Note: the PDK is modified. The flow below ran on IHP SG13G2 with a modified .lib file, in which the cells' delays, pin capacitances and power were randomly rescaled. The results are therefore not those of the original IHP SG13G2. The other PDK files (.lef, .gds, wire RC) are unchanged.

### config.mk
export PLATFORM = ihp-sg13g2
export DESIGN_NAME = alu_arbiter
export DESIGN_NICKNAME = d
export VERILOG_FILES = /design/src/rtl/alu_pkg.sv /design/src/rtl/alu.sv /design/src/rtl/alu_arbiter.sv
export SDC_FILE = /design/constraint.sdc
export NUM_CORES = 1
export LEC_CHECK = 0
export BUFFER_PORTS_ARGS = -buffer_cell sg13g2_buf_2
export CORE_AREA = 24 24 158 161
export DETAILED_ROUTE_END_ITERATION = 16
export DIE_AREA = 0 0 182 185
export GPL_TIMING_DRIVEN = 0
export HOLD_SLACK_MARGIN = 0.06
export LIB_FILES = /design/modified/sg13g2_stdcell_typ_1p20V_25C.lib
export PLACE_DENSITY = 0.82
export SLEW_MARGIN = 25
export SYNTH_ARGS = -nofsm -noshare
export SYNTH_HDL_FRONTEND = slang
export SYNTH_SLANG_ARGS = --single-unit
### constraint.sdc
create_clock -name clk -period 2 [get_ports clk]
set_input_delay 0.1 -clock clk [delete_from_list [all_inputs] [get_ports clk]]
set_output_delay 0.1 -clock clk [all_outputs]
set_load 0.01 [all_outputs]
### src/rtl/alu_pkg.sv
// Shared ALU op codes, arbiter FSM state type and op legality helper.
// Pure definitions: no latency, no backpressure.
package alu_pkg;

    localparam logic [2:0] OP_MOV = 3'b000;
    localparam logic [2:0] OP_ADD = 3'b001;
    localparam logic [2:0] OP_SUB = 3'b010;
    localparam logic [2:0] OP_AND = 3'b011;
    localparam logic [2:0] OP_NOT = 3'b101;
    localparam logic [2:0] OP_NOP = 3'b110;

    typedef enum logic [1:0] {
        IDLE = 2'd0,
        EXEC = 2'd1,
        DONE = 2'd2
    } state_t;

    function automatic logic op_legal(input logic [2:0] op);
        case (op)
            OP_MOV, OP_ADD, OP_SUB, OP_AND, OP_NOT, OP_NOP: op_legal = 1'b1;
            default:                                        op_legal = 1'b0;
        endcase
    endfunction

endpackage

### src/rtl/alu.sv
// Combinational ALU: move/add/sub/and/not/nop; illegal codes yield zero.
// Latency: zero cycles; no backpressure (pure function of inputs).
module alu
    import alu_pkg::*;
#(
    parameter int DATA_W = 16,
    parameter int OP_W   = 3
) (
    input  logic [OP_W-1:0]   op,
    input  logic [DATA_W-1:0] in1,
    input  logic [DATA_W-1:0] in2,
    output logic [DATA_W-1:0] y
);

    always_comb begin
        y = '0;
        case (op)
            OP_MOV:  y = in2;
            OP_ADD:  y = in1 + in2;
            OP_SUB:  y = in1 - in2;
            OP_AND:  y = in1 & in2;
            OP_NOT:  y = ~in1;
            OP_NOP:  y = in1;
            default: y = '0;
        endcase
    end

endmodule

### src/rtl/alu_arbiter.sv
// Two-requester round-robin front end sharing one ALU; done two cycles after the sampling edge.
// Backpressure: requesters hold req until gnt; one operation at most every 3 cycles.
module alu_arbiter
    import alu_pkg::*;
#(
    parameter int DATA_W = 16,
    parameter int OP_W   = 3
) (
    input  logic              clk,
    input  logic              rst_n,
    input  logic              req0,
    input  logic              req1,
    input  logic [OP_W-1:0]   op0,
    input  logic [OP_W-1:0]   op1,
    input  logic [DATA_W-1:0] a0,
    input  logic [DATA_W-1:0] b0,
    input  logic [DATA_W-1:0] a1,
    input  logic [DATA_W-1:0] b1,
    output logic              gnt0,
    output logic              gnt1,
    output logic              done0,
    output logic              done1,
    output logic [DATA_W-1:0] result,
    output logic              zero,
    output logic              err,
    output logic              busy
);

    state_t              state_q, state_d;
    logic                owner_q;
    logic                ptr_q;
    logic                winner;
    logic                legal;
    logic                err_q;
    logic [OP_W-1:0]     op_q;
    logic [DATA_W-1:0]   a_q, b_q;
    logic [DATA_W-1:0]   alu_y;

    // A lone requester wins outright; the pointer only breaks ties.
    always_comb begin
        winner = ptr_q;
        if (req0 && !req1) winner = 1'b0;
        if (req1 && !req0) winner = 1'b1;
    end

    assign legal = op_legal(op_q);

    alu #(
        .DATA_W (DATA_W),
        .OP_W   (OP_W)
    ) u_alu (
        .op  (op_q),
        .in1 (a_q),
        .in2 (b_q),
        .y   (alu_y)
    );

    always_ff @(posedge clk or negedge rst_n) begin
        if (!rst_n) state_q <= IDLE;
        else        state_q <= state_d;
    end

    always_comb begin
        state_d = state_q;
        gnt0    = 1'b0;
        gnt1    = 1'b0;
        done0   = 1'b0;
        done1   = 1'b0;
        err     = 1'b0;
        busy    = (state_q != IDLE);
        case (state_q)
            IDLE: if (req0 || req1) state_d = EXEC;
            EXEC: begin
                state_d = DONE;
                gnt0    = !owner_q;
                gnt1    = owner_q;
            end
            DONE: begin
                state_d = IDLE;
                done0   = !owner_q;
                done1   = owner_q;
                err     = err_q;
            end
            default: state_d = IDLE;
        endcase
    end

    always_ff @(posedge clk or negedge rst_n) begin
        if (!rst_n) begin
            owner_q <= 1'b0;
            ptr_q   <= 1'b0;
            op_q    <= '0;
            a_q     <= '0;
            b_q     <= '0;
            result  <= '0;
            zero    <= 1'b1;
            err_q   <= 1'b0;
        end else begin
            case (state_q)
                IDLE: if (req0 || req1) begin
                    owner_q <= winner;
                    op_q    <= winner ? op1 : op0;
                    a_q     <= winner ? a1  : a0;
                    b_q     <= winner ? b1  : b0;
                end
                EXEC: begin
                    result <= legal ? alu_y : '0;
                    zero   <= legal ? (alu_y == '0) : 1'b1;
                    err_q  <= !legal;
                end
                DONE: ptr_q <= !owner_q;
                default: ;
            endcase
        end
    end

endmodule

### ihp-sg13g2_excerpts/config.mk
# Some lines of ihp-sg13g2/config.mk
# A value set with ?= is a default, which the design's own settings replace.
export DONT_USE_CELLS += \
sg13g2_lgcp_1 \
sg13g2_sighold \
sg13g2_slgcp_1 \
sg13g2_dfrbp_2
export MIN_ROUTING_LAYER    ?= Metal2
export MAX_ROUTING_LAYER    ?= Metal5
### ihp-sg13g2_excerpts/tech.lef
# Some lines of ihp-sg13g2/lef/sg13g2_tech.lef
LAYER Metal1
  TYPE ROUTING ;
  DIRECTION HORIZONTAL ;
  PITCH 0.42 ;
  WIDTH 0.16 ;
END Metal1
LAYER Metal2
  TYPE ROUTING ;
  DIRECTION VERTICAL ;
  PITCH 0.48 ;
  WIDTH 0.20 ;
END Metal2
LAYER Metal3
  TYPE ROUTING ;
  DIRECTION HORIZONTAL ;
  PITCH 0.42 ;
  WIDTH 0.20 ;
END Metal3
LAYER Metal4
  TYPE ROUTING ;
  DIRECTION VERTICAL ;
  PITCH 0.48 ;
  WIDTH 0.20 ;
END Metal4
LAYER Metal5
  TYPE ROUTING ;
  DIRECTION HORIZONTAL ;
  PITCH 0.42 ;
  WIDTH 0.20 ;
END Metal5
# Some lines of ihp-sg13g2/lef/sg13g2_stdcell.lef
SITE CoreSite
  CLASS CORE ;
  SIZE 0.48 BY 3.78 ;
END CoreSite
### ihp-sg13g2_excerpts/setRC.tcl
# Some lines of ihp-sg13g2/setRC.tcl
# Resistance in kohm and capacitance in pF, per um of wire. Final timing uses extracted values instead.
set_layer_rc -layer Metal2 -resistance 2.53519E-03 -capacitance 1.69121E-04
set_layer_rc -layer Metal3 -resistance 1.54329E-03 -capacitance 1.82832E-04
set_layer_rc -layer Metal4 -resistance 6.31424E-04 -capacitance 1.66454E-04
set_layer_rc -layer Metal5 -resistance 6.84051E-04 -capacitance 8.57431E-05
set_wire_rc -signal -resistance 2.07259E-03 -capacitance 1.73072E-04
set_wire_rc -clock -resistance 2.48603E-03 -capacitance 1.44812E-04
### ihp-sg13g2_excerpts/modified/cells.lib
/* modified .lib: these are not the original PDK's values */
/* An excerpt, not the whole library; the values are the modified ones that the flow read. It holds,
   for a selection of cell families, the type with the most instances after synthesis of run 1. Some
   cells of the worst setup path after layout of run 1 are included. Delay tables are given for some
   arcs of that path, cut to the rows and columns near its slews and loads. Of an arc's conditions,
   only those that set its delay on the path are kept. Further tables are examples, with their first
   few index points only. Everything else is left out. */
/* /design/modified/sg13g2_stdcell_typ_1p20V_25C.lib (modified) */
library (sg13g2_stdcell_typ_1p20V_25C) {
  delay_model : table_lookup;
  capacitive_load_unit (1,pf);
  leakage_power_unit : "1pW";
  time_unit : "1ns";
  voltage_unit : "1V";
  nom_voltage : 1.2;
  power_lut_template (POWER_7x7ds1) {
    variable_1 : input_transition_time;
    variable_2 : total_output_net_capacitance;
  }
  lu_table_template (TIMING_DELAY_7x7ds1) {
    variable_1 : input_net_transition;
    variable_2 : total_output_net_capacitance;
  }
  power_lut_template (passive_POWER_7x1ds1) {
    variable_1 : input_transition_time;
  }
  cell (sg13g2_a21oi_1) {
    area : 9.072;
    cell_leakage_power : 68.6862;
    pin (Y) {
      direction : "output";
      function : "!((A1*A2)+B1)";
      max_capacitance : 0.3;
    }
    pin (A1) {
      direction : "input";
      capacitance : 0.00343587;
    }
    pin (A2) {
      direction : "input";
      capacitance : 0.00347642;
    }
    pin (B1) {
      direction : "input";
      capacitance : 0.00328125;
    }
  }
  cell (sg13g2_a221oi_1) {
    area : 14.5152;
    pin (Y) {
      direction : "output";
      function : "!((A1*A2)+(B1*B2)+C1)";
      max_capacitance : 0.3;
      timing () {
        related_pin : "A2";
        timing_sense : negative_unate;
        timing_type : combinational;
        when : "(A1 * B1 * !B2 * !C1)";
        cell_rise (TIMING_DELAY_7x7ds1) {
          index_1 ("0.0186, 0.0966");
          index_2 ("0.001, 0.0234");
          values ( \
            "0.102014, 0.27372", \
            "0.128044, 0.300831" \
          );
        }
      }
    }
    pin (A1) {
      direction : "input";
      capacitance : 0.00338187;
    }
    pin (A2) {
      direction : "input";
      capacitance : 0.00342282;
    }
    pin (B1) {
      direction : "input";
      capacitance : 0.00333396;
    }
    pin (B2) {
      direction : "input";
      capacitance : 0.00344347;
    }
    pin (C1) {
      direction : "input";
      capacitance : 0.00325573;
    }
  }
  cell (sg13g2_and2_1) {
    area : 9.072;
    cell_leakage_power : 115.592;
    pin (X) {
      direction : "output";
      function : "(A*B)";
      max_capacitance : 0.3;
    }
    pin (A) {
      direction : "input";
      capacitance : 0.00300022;
    }
    pin (B) {
      direction : "input";
      capacitance : 0.00299262;
    }
  }
  cell (sg13g2_and2_2) {
    area : 10.8864;
    pin (X) {
      direction : "output";
      function : "(A*B)";
      max_capacitance : 0.6;
      timing () {
        related_pin : "A";
        timing_sense : positive_unate;
        timing_type : combinational;
        cell_fall (TIMING_DELAY_7x7ds1) {
          index_1 ("0.0186, 0.0966");
          index_2 ("0.001, 0.0468");
          values ( \
            "0.0718118, 0.13781", \
            "0.111108, 0.178193" \
          );
        }
      }
    }
    pin (A) {
      direction : "input";
      capacitance : 0.0029956;
    }
    pin (B) {
      direction : "input";
      capacitance : 0.0030128;
    }
  }
  cell (sg13g2_buf_1) {
    area : 7.2576;
    cell_leakage_power : 69.4997;
    pin (X) {
      direction : "output";
      function : "A";
      max_capacitance : 0.3;
    }
    pin (A) {
      direction : "input";
      capacitance : 0.00296504;
    }
  }
  cell (sg13g2_buf_8) {
    area : 23.5872;
    pin (X) {
      direction : "output";
      function : "A";
      max_capacitance : 2.4;
      timing () {
        related_pin : "A";
        timing_sense : positive_unate;
        timing_type : combinational;
        cell_fall (TIMING_DELAY_7x7ds1) {
          index_1 ("0.0186, 0.0966");
          index_2 ("0.001, 0.1872");
          values ( \
            "0.044759, 0.0912946", \
            "0.0711406, 0.118535" \
          );
        }
      }
    }
    pin (A) {
      direction : "input";
      capacitance : 0.0112212;
    }
  }
  cell (sg13g2_dfrbpq_1) {
    area : 48.9888;
    cell_leakage_power : 342.046;
    pin (Q) {
      direction : "output";
      function : "IQ";
      max_capacitance : 0.3;
    }
    pin (CLK) {
      direction : "input";
      capacitance : 0.0034621;
      internal_power () {
        rise_power (passive_POWER_7x1ds1) {
          index_1 ("0.0186, 0.0966, 0.174");
          values ( \
            "0.0150236, 0.0144983, 0.0145342" \
          );
        }
      }
    }
    pin (D) {
      direction : "input";
      capacitance : 0.00177452;
    }
    pin (RESET_B) {
      direction : "input";
      capacitance : 0.00635832;
    }
    ff (IQ,IQN) {
      clear : "RESET_B'";
      clocked_on : "CLK";
      next_state : "D";
    }
  }
  cell (sg13g2_dfrbpq_2) {
    area : 50.8032;
    pin (Q) {
      direction : "output";
      function : "IQ";
      max_capacitance : 0.6;
      timing () {
        related_pin : "CLK";
        timing_sense : non_unate;
        timing_type : rising_edge;
        cell_fall (TIMING_DELAY_7x7ds1) {
          index_1 ("0.0186, 0.0966");
          index_2 ("0.001, 0.0468");
          values ( \
            "0.14678, 0.201669", \
            "0.179848, 0.234673" \
          );
        }
      }
    }
    pin (CLK) {
      direction : "input";
      capacitance : 0.00347382;
    }
    pin (D) {
      direction : "input";
      capacitance : 0.0017791;
    }
    pin (RESET_B) {
      direction : "input";
      capacitance : 0.0064134;
    }
    ff (IQ,IQN) {
      clear : "RESET_B'";
      clocked_on : "CLK";
      next_state : "D";
    }
  }
  cell (sg13g2_inv_1) {
    area : 5.4432;
    cell_leakage_power : 42.2121;
    pin (Y) {
      direction : "output";
      function : "!(A)";
      max_capacitance : 0.3;
      timing () {
        related_pin : "A";
        timing_sense : negative_unate;
        timing_type : combinational;
        cell_rise (TIMING_DELAY_7x7ds1) {
          index_1 ("0.0186, 0.0966");
          index_2 ("0.001, 0.0234");
          values ( \
            "0.0176856, 0.0730113", \
            "0.0342567, 0.109546" \
          );
        }
      }
    }
    pin (A) {
      direction : "input";
      capacitance : 0.00361299;
    }
  }
  cell (sg13g2_mux2_1) {
    area : 18.144;
    cell_leakage_power : 152.73;
    pin (X) {
      direction : "output";
      function : "(!S*A0)+(S*A1)";
      max_capacitance : 0.3;
      timing () {
        related_pin : "A0";
        timing_sense : positive_unate;
        timing_type : combinational;
        cell_rise (TIMING_DELAY_7x7ds1) {
          index_1 ("0.0186, 0.0966");
          index_2 ("0.001, 0.0234");
          values ( \
            "0.0489904, 0.092782", \
            "0.0710123, 0.11501" \
          );
        }
      }
      internal_power () {
        related_pin : "S";
        rise_power (POWER_7x7ds1) {
          index_1 ("0.0186, 0.0966, 0.174");
          index_2 ("0.001, 0.0234, 0.039");
          values ( \
            "0.0124352, 0.0129566, 0.0129943", \
            "0.01231, 0.012805, 0.012885", \
            "0.0122673, 0.0126653, 0.0127497" \
          );
        }
      }
    }
    pin (A0) {
      direction : "input";
      capacitance : 0.00261372;
    }
    pin (A1) {
      direction : "input";
      capacitance : 0.00271153;
    }
    pin (S) {
      direction : "input";
      capacitance : 0.00474729;
    }
  }
  cell (sg13g2_nand2_1) {
    area : 7.2576;
    cell_leakage_power : 49.5598;
    pin (Y) {
      direction : "output";
      function : "!(A*B)";
      max_capacitance : 0.3;
    }
    pin (A) {
      direction : "input";
      capacitance : 0.00277049;
    }
    pin (B) {
      direction : "input";
      capacitance : 0.002859;
    }
  }
  cell (sg13g2_nand2_2) {
    area : 10.8864;
    pin (Y) {
      direction : "output";
      function : "!(A*B)";
      max_capacitance : 0.6;
      timing () {
        related_pin : "B";
        timing_sense : negative_unate;
        timing_type : combinational;
        cell_fall (TIMING_DELAY_7x7ds1) {
          index_1 ("0.0186, 0.0966");
          index_2 ("0.001, 0.0468");
          values ( \
            "0.0258256, 0.102552", \
            "0.0441637, 0.131018" \
          );
        }
      }
    }
    pin (A) {
      direction : "input";
      capacitance : 0.00536796;
    }
    pin (B) {
      direction : "input";
      capacitance : 0.0054846;
    }
  }
  cell (sg13g2_nor2_1) {
    area : 7.2576;
    cell_leakage_power : 89.5574;
    pin (Y) {
      direction : "output";
      function : "!(A+B)";
      max_capacitance : 0.3;
    }
    pin (A) {
      direction : "input";
      capacitance : 0.00316231;
    }
    pin (B) {
      direction : "input";
      capacitance : 0.00303582;
    }
  }
  cell (sg13g2_nor4_2) {
    area : 21.7728;
    pin (Y) {
      direction : "output";
      function : "!(A+B+C+D)";
      max_capacitance : 0.6;
      timing () {
        related_pin : "C";
        timing_sense : negative_unate;
        timing_type : combinational;
        cell_rise (TIMING_DELAY_7x7ds1) {
          index_1 ("0.0186, 0.0966, 0.174");
          index_2 ("0.001, 0.0468, 0.078");
          values ( \
            "0.0768513, 0.307865, 0.462796", \
            "0.0967386, 0.329808, 0.485208", \
            "0.110107, 0.35021, 0.505811" \
          );
        }
      }
    }
    pin (A) {
      direction : "input";
      capacitance : 0.00598924;
    }
    pin (B) {
      direction : "input";
      capacitance : 0.00594585;
    }
    pin (C) {
      direction : "input";
      capacitance : 0.00589894;
    }
    pin (D) {
      direction : "input";
      capacitance : 0.00575533;
    }
  }
  cell (sg13g2_o21ai_1) {
    area : 9.072;
    cell_leakage_power : 102.578;
    pin (Y) {
      direction : "output";
      function : "!((A1+A2)*B1)";
      max_capacitance : 0.3;
      timing () {
        related_pin : "A2";
        timing_sense : negative_unate;
        timing_type : combinational;
        cell_rise (TIMING_DELAY_7x7ds1) {
          index_1 ("0.0966, 0.174, 0.3294");
          index_2 ("0.001, 0.0234");
          values ( \
            "0.0580123, 0.166315", \
            "0.0716377, 0.189285", \
            "0.0912952, 0.231985" \
          );
        }
      }
      internal_power () {
        related_pin : "B1";
        rise_power (POWER_7x7ds1) {
          index_1 ("0.0186, 0.0966");
          index_2 ("0.001, 0.0234");
          values ( \
            "0.00231303, 0.00301445", \
            "0.00210356, 0.00269209" \
          );
        }
      }
    }
    pin (A1) {
      direction : "input";
      capacitance : 0.00451788;
    }
    pin (A2) {
      direction : "input";
      capacitance : 0.0044764;
    }
    pin (B1) {
      direction : "input";
      capacitance : 0.0043009;
    }
  }
  cell (sg13g2_or2_1) {
    area : 9.072;
    cell_leakage_power : 98.8097;
    pin (X) {
      direction : "output";
      function : "(A+B)";
      max_capacitance : 0.3;
      timing () {
        related_pin : "A";
        timing_sense : positive_unate;
        timing_type : combinational;
        cell_rise (TIMING_DELAY_7x7ds1) {
          index_1 ("0.0186, 0.0966, 0.174");
          index_2 ("0.001, 0.0234, 0.039");
          values ( \
            "0.065949, 0.143139, 0.193956", \
            "0.109431, 0.187233, 0.238111", \
            "0.137471, 0.216291, 0.267122" \
          );
        }
      }
    }
    pin (A) {
      direction : "input";
      capacitance : 0.00246875;
    }
    pin (B) {
      direction : "input";
      capacitance : 0.00229712;
    }
  }
  cell (sg13g2_xnor2_1) {
    area : 14.5152;
    cell_leakage_power : 169.447;
    pin (Y) {
      direction : "output";
      function : "!(A^B)";
      max_capacitance : 0.3;
      timing () {
        related_pin : "A";
        timing_sense : non_unate;
        timing_type : combinational;
        cell_rise (TIMING_DELAY_7x7ds1) {
          index_1 ("0.0186, 0.0966");
          index_2 ("0.001, 0.0234");
          values ( \
            "0.0364454, 0.124898", \
            "0.0548983, 0.146451" \
          );
        }
      }
    }
    pin (A) {
      direction : "input";
      capacitance : 0.00562179;
    }
    pin (B) {
      direction : "input";
      capacitance : 0.00508831;
    }
  }
}
The following results are with the modified .lib, not the original.
**Use of the excerpt's cells after synthesis of run 1**

Instances and area:

| cell | number | area (um^2) |
|---|---|---|
| o21ai_1 | 86 | 780.2 |
| nand2_1 | 63 | 457.2 |
| a21oi_1 | 62 | 562.5 |
| nor2_1 | 61 | 442.7 |
| dfrbpq_1 | 57 | 2792.4 |
| buf_1 | 53 | 384.7 |
| mux2_1 | 35 | 635.0 |
| inv_1 | 31 | 168.7 |
| xnor2_1 | 26 | 377.4 |
| a221oi_1 | 25 | 362.9 |
| and2_1 | 21 | 190.5 |
| or2_1 | 14 | 127.0 |
| nor4_2 | 6 | 130.6 |
| buf_8 | 2 | 47.2 |
| other types (20) | 176 | 1915.1 |
| total | 718 | 9374.1 |

**Cell delays on the worst setup path of the routed design of run 1**

Extracted parasitics: loads include the wires, and delays are computed at the effective capacitance, not at the whole load.

- Path type: flip-flop to flip-flop
- Launch clock arrival: 0.2534 ns

Arc by arc:

| cell | arc | edge in and out | input wire delay (ns) | input transition (ns) | fanout | load capacitance (pF) | cell delay (ns) | output arrival (ns) |
|---|---|---|---|---|---|---|---|---|
| dfrbpq_2 | CLK -> Q | rise -> fall | 0.0000 | 0.0218 | 2 | 0.0171 | 0.1673 | 0.4207 |
| buf_8 | A -> X | fall -> fall | 0.0003 | 0.0343 | 2 | 0.0304 | 0.0573 | 0.4782 |
| buf_16 | A -> X | fall -> fall | 0.0006 | 0.0190 | 3 | 0.0200 | 0.0473 | 0.5261 |
| nor4_2 | C -> Y | fall -> rise | 0.0002 | 0.0140 | 1 | 0.0103 | 0.1226 | 0.6490 |
| buf_4 | A -> X | rise -> rise | 0.0002 | 0.1234 | 2 | 0.0174 | 0.0969 | 0.7460 |
| buf_8 | A -> X | rise -> rise | 0.0002 | 0.0271 | 6 | 0.0438 | 0.0542 | 0.8004 |
| buf_1 | A -> X | rise -> rise | 0.0005 | 0.0243 | 1 | 0.0079 | 0.0513 | 0.8522 |
| nand2_2 | B -> Y | rise -> fall | 0.0001 | 0.0290 | 2 | 0.0131 | 0.0489 | 0.9012 |
| buf_1 | A -> X | fall -> fall | 0.0001 | 0.0420 | 4 | 0.0283 | 0.0916 | 0.9928 |
| a21oi_1 | B1 -> Y | fall -> rise | 0.0001 | 0.0665 | 1 | 0.0080 | 0.0895 | 1.0824 |
| a21o_1 | A2 -> X | rise -> rise | 0.0001 | 0.0817 | 1 | 0.0087 | 0.1170 | 1.1994 |
| a221oi_1 | A2 -> Y | rise -> fall | 0.0001 | 0.0428 | 1 | 0.0048 | 0.0712 | 1.2708 |
| buf_2 | A -> X | fall -> fall | 0.0000 | 0.0719 | 5 | 0.0354 | 0.0931 | 1.3640 |
| and2_2 | A -> X | fall -> fall | 0.0015 | 0.0479 | 2 | 0.0104 | 0.1002 | 1.4656 |
| a221oi_1 | A2 -> Y | fall -> rise | 0.0002 | 0.0322 | 2 | 0.0102 | 0.1768 | 1.6426 |
| nand3_1 | A -> Y | rise -> fall | 0.0001 | 0.1620 | 2 | 0.0118 | 0.1250 | 1.7676 |
| a221oi_1 | B1 -> Y | fall -> rise | 0.0002 | 0.1047 | 2 | 0.0152 | 0.2184 | 1.9862 |
| a221oi_1 | C1 -> Y | rise -> fall | 0.0002 | 0.2130 | 2 | 0.0098 | 0.0935 | 2.0799 |
| o21ai_1 | A2 -> Y | fall -> rise | 0.0001 | 0.0982 | 2 | 0.0128 | 0.1151 | 2.1951 |
| and3_1 | C -> X | rise -> rise | 0.0002 | 0.1061 | 1 | 0.0053 | 0.1537 | 2.3490 |
| a22oi_1 | B1 -> Y | rise -> fall | 0.0001 | 0.0420 | 1 | 0.0033 | 0.0488 | 2.3980 |

- Data arrival time: 2.3980 ns
- Data required time: 2.1437 ns
- Path slack: -0.2543 ns

The following results are with the modified .lib, not the original.
==> impl_metrics.ini, run 1 <==
[run_status]
outcome = complete, but fails checks
violations = max-fanout violations, negative setup slack

[setup_path]
crit_chain = buf_8, buf_16, nor4_2, buf_4, buf_8, buf_1, nand2_2, buf_1, a21oi_1, a21o_1, a221oi_1, buf_2, and2_2, a221oi_1, nand3_1, a221oi_1, a221oi_1, o21ai_1, and3_1, a22oi_1
critPathCaptureType = flip-flop
cp-startpoint = b_q[1]$_DFFE_PN0P_
r2r_setup_slack_ns = -0.25
crit_end = zero$_DFFE_PN1P_
crit_required_ns = 2.14
cpPeakStageDelay_ns = 0.22
crit_fanout = 6
timing.rr.end = zero$_DFFE_PN1P_
cp-start-kind = flip-flop
r2r-start = b_q[1]$_DFFE_PN0P_
worstRegToRegCells = 20
cp_slowest_cell = a221oi_1
crit_path_frequent_cell = a221oi_1
crit_type = flip-flop to flip-flop
cp.arrival_ns = 2.40

[timing]
period_needed_ns = 2.25
worstMarginPinSlew_ns = 0.277
grt_setup_unrepaired = yes
fin_crit_sh = 1.13
max_freq_mhz = 444
fin_skew_ns = 0.00473
drv_fanout = 1
finalMaxSlewViolations = 0
hold_viol = 0
finalWorstSetupSlack_ns = -0.254
timing.setup.tns_ns = -0.811
maxSlewHeadroom = 0.889
setup_viol = 5

[cells_and_area]
syn_to_final_growth_pct = 38.1
postLayoutCellArea_um2 = 12900
num-nets-final = 1097
antenna_cells = 0
nFillCells = 768
drive_above_1_share = 0.178

[yosys]
syn_nets = 792
yosysTopAreaCellShare = 0.298
synth_cell_types = 34
synth_most_common_cell = o21ai_1
synth_seq_cells = 57
synth.area.top_cells = dfrbpq_1, o21ai_1, mux2_1, a21oi_1, nand2_1
yosys_warnings = 1
synth_top_area_cell = dfrbpq_1
synth_top_flop_cell = dfrbpq_1
syn_inst = 718
ys_top_cells_by_count = o21ai_1, nand2_1, a21oi_1
yosysSeqAreaShare = 0.298
synth_area_per_cell_um2 = 13.1
syn_area_um2 = 9380

[routing]
viasPerCell = 6.95
final_antenna_net_count = 0
firstDrtPassIters = 5
routed_wl_um = 30800
drtIter0Drc = 780
wl_per_cell_um = 30.0
vias = 7145
drc = 0

[floorplanning]
pin_count = 97
fp.dieH_um = 185
initial_utilization = 0.529
core_area_um2 = 17700
tap_cells = 0
rows = 35
die_area_um2 = 33700
die-width_um = 182

[global_route]
grt_usage = 0.122
grt_pass1_vias = 6835
grt_overflow = 0
antenna_found_initial = 0
grt_first_pass_wirelength_um = 47100
grt_start_max_net_pins = 17

[worst_hold_path]
hold_depth = 4
hold_path.class = input pin to flip-flop

[placement]
gp_congestion = 0.567
pre_cts_slack_ns = -0.548
dpl-instance-area_um2 = 10700
numPortBuffers = 96
hpwl_um = 22200

[clocking]
cts_tree = built
h-tree-depth = 4
cts_max_path_buffers = 2
clockRootBuffer = buf_4
cts_inserted_buffers = 17
clk_pin_slew_ns = 0.02
clkLatencyLatePin_ns = 0.26
numClockSinks = 57

[job]
drv_cap = 0
==> layout by cell type, fill, tap and decap left out, types with 4 or more instances in the layout <==
master	instances
buf_4	6
mux2_1	35
buf_2	117
or4_1	5
nand3b_1	4
buf_1	158
nand3_1	29
dfrbpq_1	52
a221oi_1	25
nor4_1	4
or3_1	6
xnor2_1	26
nor4_2	10
a21oi_1	58
or2_1	14
xor2_1	8
dfrbpq_2	5
nor2_2	4
a21o_1	11
a22oi_1	23
nor2b_1	23
inv_1	38
dlygate4sd3_1	60
nor3_1	14
o21ai_1	86
nand4_1	10
and3_1	6
buf_8	22
nor2_1	58
nand2b_1	9
a21oi_2	4
nand2_1	60
and2_1	19
==> per-stage QoR <==
step / instances / util / hold slack (ns)
floorplan: 718 / - / 0.185
global placement: 814 / 0.578 / 0.230
detailed placement: 875 / 0.603 / 0.232
CTS: 1014 / 0.721 / 0.0607
global route: 1028 / 0.731 / 0.0602
finish: 1028 / 0.731 / 0.0669
==> state kept, by name (all words and copies together) (netlist names) <==
register  cells
err_q         1
b_q          16
ptr_q         1
result       16
op_q          3
a_q          16
owner_q       1
state_q       2
zero          1
==> cell families after synthesis <==
family                 Yosys count  share of synthesized area
buffers and inverters           95                     0.0755
XOR/XNOR                        34                     0.0526
AO/OA/AOI/OAI                  207                      0.223
multiplexers                    36                     0.0718
AND/OR/NAND/NOR                289                      0.279
flip-flops                      57                      0.298
==> metal layers <==
metal / wire length (um) / part of all wire / GRT usage / vias up
Metal1: - / - / - / 3211
Metal2: 13700 / 0.44 / 0.306 / 3225
Metal3: 12700 / 0.41 / 0.175 / 679
Metal4: 4360 / 0.14 / 0.0259 / 30
Metal5: 125 / 0.0041 / 0 / -
==> layout make-up <==
cell class                      count  area [um2]  area share
Inverter                           32         180      0.0139
Multi-Input combinational cell    566        5990       0.463
Clock buffer                       17         392      0.0303
Timing Repair Buffer              288        2990       0.231
Buffer                             61         552      0.0426
Clock inverter                      7        38.1     0.00294
Sequential cell                    57        2800       0.216
==> worst max-delay path, delay by kind of cell (launching register included) <==
family / cells / cell delay, ns
compound gates: 8 / 0.94
simple gates: 5 / 0.54
buf+inv: 7 / 0.49
flops: 1 / 0.17
==> how the worst min path moves through the flow <==
stage	endpoint	start	slack [ns]
2_1_floorplan	a_q[0]$_DFFE_PN0P_	rst_n	0.19
3_3_place_gp	result[11]$_DFFE_PN0P_	result[11]$_DFFE_PN0P_	0.23
3_5_place_dp	result[8]$_DFFE_PN0P_	result[8]$_DFFE_PN0P_	0.23
4_1_cts	b_q[10]$_DFFE_PN0P_	b0[10]	0.06
5_1_grt	b_q[10]$_DFFE_PN0P_	b0[10]	0.06
6_report	op_q[0]$_DFFE_PN0P_	op0[0]	0.07
==> timing repair <==
item                                    CTS  global route
gates resized for setup                  47            15
hold endpoints to repair                 34             0
pin swaps                                40            21
endpoints found under the setup margin   11             7
hold buffers                             60             0
setup buffers                            65            15
Power of run 1 is left out: the tool's default activity adds up to more than one toggle a clock period on the data nets, which glitch-free logic cannot reach.
==> inputs of run 2 (changes only) <==
==> constraint.sdc (replaced) <==
create_clock -name clk -period 2 [get_ports clk]
set_input_delay 0 -clock clk [delete_from_list [all_inputs] [get_ports clk]]
set_output_delay 0 -clock clk [all_outputs]
set_load 0.01 [all_outputs]
The following results are with the modified .lib, not the original.
==> impl_metrics.ini, run 2 (synthesized netlist as in run 1, its figures left out) <==
[run_status]
outcome = complete, but fails checks
violations = max-fanout violations, negative setup slack

[placement]
gp_congestion = 0.567
pre_cts_slack_ns = -0.548
hpwl_um = 22200
numPortBuffers = 96

[floorplanning]
tap_cells = 0
core_area_um2 = 17700
rows = 35
initial_utilization = 0.529
fp.dieH_um = 185
die-width_um = 182
die_area_um2 = 33700
pin_count = 97

[routing]
viasPerCell = 7.01
final_antenna_net_count = 0
wl_per_cell_um = 30.6
firstDrtPassIters = 5
routed_wl_um = 32000
drtIter0Drc = 846
drc = 0
vias = 7314

[timing]
grt_setup_unrepaired = yes
setup_viol = 5
maxSlewHeadroom = 0.890
drv_fanout = 1
fin_skew_ns = 0.00746
max_freq_mhz = 443
worstMarginPinSlew_ns = 0.276
period_needed_ns = 2.26
finalWorstSetupSlack_ns = -0.260
timing.hold.ws_ns = 0.109
finalMaxSlewViolations = 0
fin_crit_sh = 1.13
hold_viol = 0

[global_route]
grt_overflow = 0
grt_pass1_vias = 6927
grt_first_pass_wirelength_um = 48400
grt_usage = 0.126
antenna_found_initial = 0
grt_start_max_net_pins = 17

[cells_and_area]
drive_above_1_share = 0.176
syn_to_final_growth_pct = 40.3
antenna_cells = 0
top_regs = a_q (16), b_q (16), result (16)
num-nets-final = 1112
layout_common_cells = buf_1, buf_2, o21ai_1
final_common_cell = buf_1

[clocking]
numClockSinks = 57
h-tree-depth = 4
cts_max_path_buffers = 2
clk_pin_slew_ns = 0.02
clkLatencyLatePin_ns = 0.26
cts_inserted_buffers = 17
cts_tree = built
clockRootBuffer = buf_4

[worst_hold_path]
hold_path.class = input pin to flip-flop
hold_depth = 5

[setup_path]
crit_required_ns = 2.14
worstRegToRegCells = 17
cp-start-kind = flip-flop
cp.arrival_ns = 2.40
crit_type = flip-flop to flip-flop
critPathCaptureType = flip-flop
crit_fanout = 5

[job]
drv_cap = 0
## run 2: timing repair
item,4_1_cts,5_1_grt
endpoints found under the setup margin,11,7
gates cloned,0,0
endpoints found under the hold margin,44,0
pin swaps,40,25
setup buffers,65,19
hold buffers,71,0
gates resized for setup,47,14
## run 2: path summary, 6_finish.rpt
path                                       startpoint                      to  slack (ns)
worst max register to register     b_q[0]$_DFFE_PN0P_        zero$_DFFE_PN1P_       -0.26
worst min-delay path                             req0     owner_q$_DFFE_PN0P_        0.11
worst max-delay path               b_q[0]$_DFFE_PN0P_        zero$_DFFE_PN1P_       -0.26
min in group asynchronous                       rst_n  result[11]$_DFFE_PN0P_        0.31
worst min register to register  result[3]$_DFFE_PN0P_   result[3]$_DFFE_PN0P_        0.24
max in group asynchronous                       rst_n      b_q[1]$_DFFE_PN0P_        1.03
## run 2: final cells by class
| type | instances | area (um2) |
|---|---|---|
| repair buffers | 303 | 3200 |
| plain buffers | 61 | 552 |
| inverters | 32 | 176 |
| clock buffers | 17 | 392 |
| multi-input cells | 566 | 6000 |
| clock inverters | 7 | 38.1 |
| fillers | 744 | 4570 |
| flip-flops and latches | 57 | 2800 |
## run 2: critical path: stages (launching register included)
cell and delay [ns]:
dfrbpq_2 0.18, or4_1 0.25, buf_4 0.06, nor4_2 0.09, or4_1 0.18, and3_2 0.16, buf_2 0.06, nand3_1 0.05
buf_2 0.08, and2_2 0.10, a221oi_1 0.18, buf_1 0.08, nand3_1 0.07, mux2_1 0.10, nand3_1 0.07, or4_1 0.29
nor4_2 0.09, a22oi_1 0.06
## run 2: metal layers
metal   global-route usage  vias to the layer above  routed length, um
Metal5                   0                        -                166
Metal4              0.0290                       32               5040
Metal3               0.179                      719              13000
Metal2               0.317                     3322              13800
Metal1                   -                     3241                  -
## run 2: stage by stage
step                      area, um2  utilization  TNS, ns  cells
after floorplan                9380            -        0    718
after global placement        10200        0.578   -0.603    814
after detailed placement      10700        0.603    -2.63    875
after CTS                     12900        0.731   -0.307   1025
after global routing          13200        0.742    -1.25   1043
final                         13200        0.742   -0.828   1043
Power of run 2 is left out for the same reason.
==> inputs of run 3 (changes only) <==
Settings changed: ABC_AREA set to 1, CORE_AREA 24 24 158 161 to 24 24 147 150, DIE_AREA 0 0 182 185 to 0 0 171 174, PLACE_DENSITY 0.82 to 0.78.
The following results are with the modified .lib, not the original.
==> impl_metrics.ini, run 3 <==
[setup_path]
r2r-start = b_q[1]$_DFFE_PN0P_
crit_type = flip-flop to flip-flop
cp-start-kind = flip-flop
worstRegToRegCells = 23
r2r_setup_slack_ns = 0.06
timing.rr.end = zero$_DFFE_PN1P_
cp-startpoint = b_q[1]$_DFFE_PN0P_
crit_required_ns = 2.16
crit_fanout = 4
crit_end = zero$_DFFE_PN1P_
cp.arrival_ns = 2.09
critPathCaptureType = flip-flop

[cells_and_area]
layout_common_cells = buf_2, dlygate4sd3_1, inv_1, nand2_1, buf_1
syn_to_final_growth_pct = 39.0
nFillCells = 697
multi_input_area_um2 = 3800
final_common_cell = buf_2
top_regs = a_q (16), b_q (16), result (16)
num-nets-final = 828
antenna_cells = 0
seq_area_um2 = 2800
drive_above_1_share = 0.206
fin_cells = 759

[global_route]
metal3_usage = 0.151
grt_first_pass_wirelength_um = 33200
antenna_found_initial = 0
metal2_usage = 0.251
grt_util_metal4 = 0.0122
grt_pass1_vias = 4693
busiest_layer = Metal2
grt_start_max_net_pins = 17
grt_usage = 0.101
grt_overflow = 0

[clocking]
cts_inserted_buffers = 17
clk_pin_slew_ns = 0.02
cts_tree = built
h-tree-depth = 4
cts_max_path_buffers = 2
clkLatencyLatePin_ns = 0.26
numClockSinks = 57
clockRootBuffer = buf_4

[floorplanning]
pin_count = 97
die_area_um2 = 29800
initial_utilization = 0.479
core_area_um2 = 14900
tap_cells = 0
rows = 32
fp.dieH_um = 174
die-width_um = 171

[timing]
fin_skew_ns = 0.00972
hold_viol = 0
period_needed_ns = 1.94
fin_crit_sh = 0.968
worstMarginPinSlew_ns = 0.430
maxSlewHeadroom = 0.829
max_freq_mhz = 517
drv_fanout = 1
timing.hold.ws_ns = 0.176
finalMaxSlewViolations = 0
timing.setup.tns_ns = 0
setup_viol = 0

[yosys]
synth.area.top_cells = dfrbpq_1, nand2_1, nand2b_1, a21oi_1, a22oi_1
syn_area_um2 = 7120
yosys_warnings = 1
yosysTopAreaCellShare = 0.392
synth_area_per_cell_um2 = 13.5
synth_top_area_cell = dfrbpq_1
yosysSeqAreaShare = 0.392
ys_top_cells_by_count = nand2_1, inv_1, dfrbpq_1
syn_nets = 602
synth_seq_cells = 57
synth_cell_types = 30
synth_top_flop_cell = dfrbpq_1
synth_most_common_cell = nand2_1
syn_inst = 528

[placement]
hpwl_um = 16600
gp_congestion = 0.543
placed_cells = 656
numPortBuffers = 96

[pwr]
p_per_area_nw_per_um2 = 891
p_clk_frac = 0.107
p_int_uw = 5540
switchingPower_uw = 3280
pwr-share-seq = 0.394
irDropWorstVdd_mv = 11.6
p_leak_uw = 0.233
comb_power_share = 0.500
swShare = 0.372

[routing]
firstDrtPassIters = 5
wl_per_cell_um = 29.3
drtIter0Drc = 387
final_antenna_net_count = 0
viasPerCell = 6.35
vias = 4822
routed_wl_um = 22200
drc = 0

[run_status]
outcome = complete, but fails checks
violations = max-fanout violations

[job]
drv_cap = 0

[worst_hold_path]
hold_path.class = input pin to async pin
## run 3: per-layer routing
layer / vias to the layer above / wire length [um] / part of all wire
Metal1: 2279 / - / -
Metal2: 2195 / 10700 / 0.48
Metal3: 330 / 9250 / 0.42
Metal4: 18 / 2110 / 0.095
Metal5: - / 132 / 0.0059
## run 3: what timing repair did
action	in CTS	in global routing
setup endpoints to repair	0	2
hold buffers	70	0
resized for setup	0	10
endpoints found under the hold margin	35	0
setup buffers	0	9
## run 3: worst min-delay path by stage
stage	depth (start not counted)	slack (ns)	from	endpoint
after global routing	3	0.16	rst_n	op_q[2]$_DFFE_PN0P_
after detailed placement	3	0.14	a1[1]	a_q[1]$_DFFE_PN0P_
after global placement	3	0.14	b1[1]	b_q[1]$_DFFE_PN0P_
after CTS	3	0.17	rst_n	op_q[2]$_DFFE_PN0P_
after floorplan	0	0.09	rst_n	a_q[0]$_DFFE_PN0P_
final	3	0.18	rst_n	op_q[2]$_DFFE_PN0P_
## run 3: cells by family (layout without fill, tap and decap cells)
| kind of cell | after synthesis | in the layout | synth area share |
|---|---|---|---|
| AND/OR/NAND/NOR | 216 | 216 | 0.264 |
| AO/OA/AOI/OAI | 137 | 137 | 0.194 |
| XOR/XNOR | 19 | 19 | 0.0387 |
| buffers and inverters | 86 | 317 | 0.0782 |
| flip-flops | 57 | 57 | 0.392 |
| multiplexers | 13 | 13 | 0.0331 |
## run 3: critical path: stages (launching register included)
cell and delay [ns]:
dfrbpq_2 0.18, inv_2 0.04, nand3_1 0.10, nand2b_2 0.11
nand2b_2 0.08, nand2b_2 0.09, nand3b_1 0.11, nand2b_1 0.09
nand2b_2 0.08, nand2b_2 0.10, nand3b_1 0.12, nand2_2 0.04
xnor2_1 0.08, inv_1 0.06, nand2_2 0.04, and2_1 0.10
nand3_1 0.09, nand2_2 0.04, nand2_2 0.03, nand2_2 0.02
nand3_1 0.12, nand2_2 0.04, nor2_2 0.03, nor2b_2 0.03
## run 3: area by class of cell
| class | count | share of cell area |
|---|---|---|
| timing repair buffer | 207 | 0.234 |
| clock inverter | 7 | 0.00385 |
| multi-input combinational | 385 | 0.383 |
| buffer | 25 | 0.0207 |
| sequential | 57 | 0.283 |
| clock buffer | 17 | 0.0396 |
| inverter | 61 | 0.0355 |
## run 3: power groups by stage
stage               Clock, uW  Sequential (uW)  Combinational, uW
finish                    941             3470               4410
global route             1010             3520               4820
CTS                       946             3450               4180
detailed placement          0             3460               3660
global placement            0             3440               3390
floorplan                   0             3410               2610
## run 3: through the flow
stage | util | setup slack, ns | total power [uW] | cell area, um2
3_5_place_dp | 0.553 | 0.111 | 7130 | 8230
4_1_cts | 0.659 | 0.0894 | 8580 | 9800
6_report | 0.666 | 0.0646 | 8820 | 9900
3_3_place_gp | 0.538 | 0.188 | 6840 | 7990
5_1_grt | 0.666 | -0.0273 | 9350 | 9900
2_1_floorplan | - | 0.387 | 6030 | 7120
Note: power is estimated with default switching activity, not from simulation.
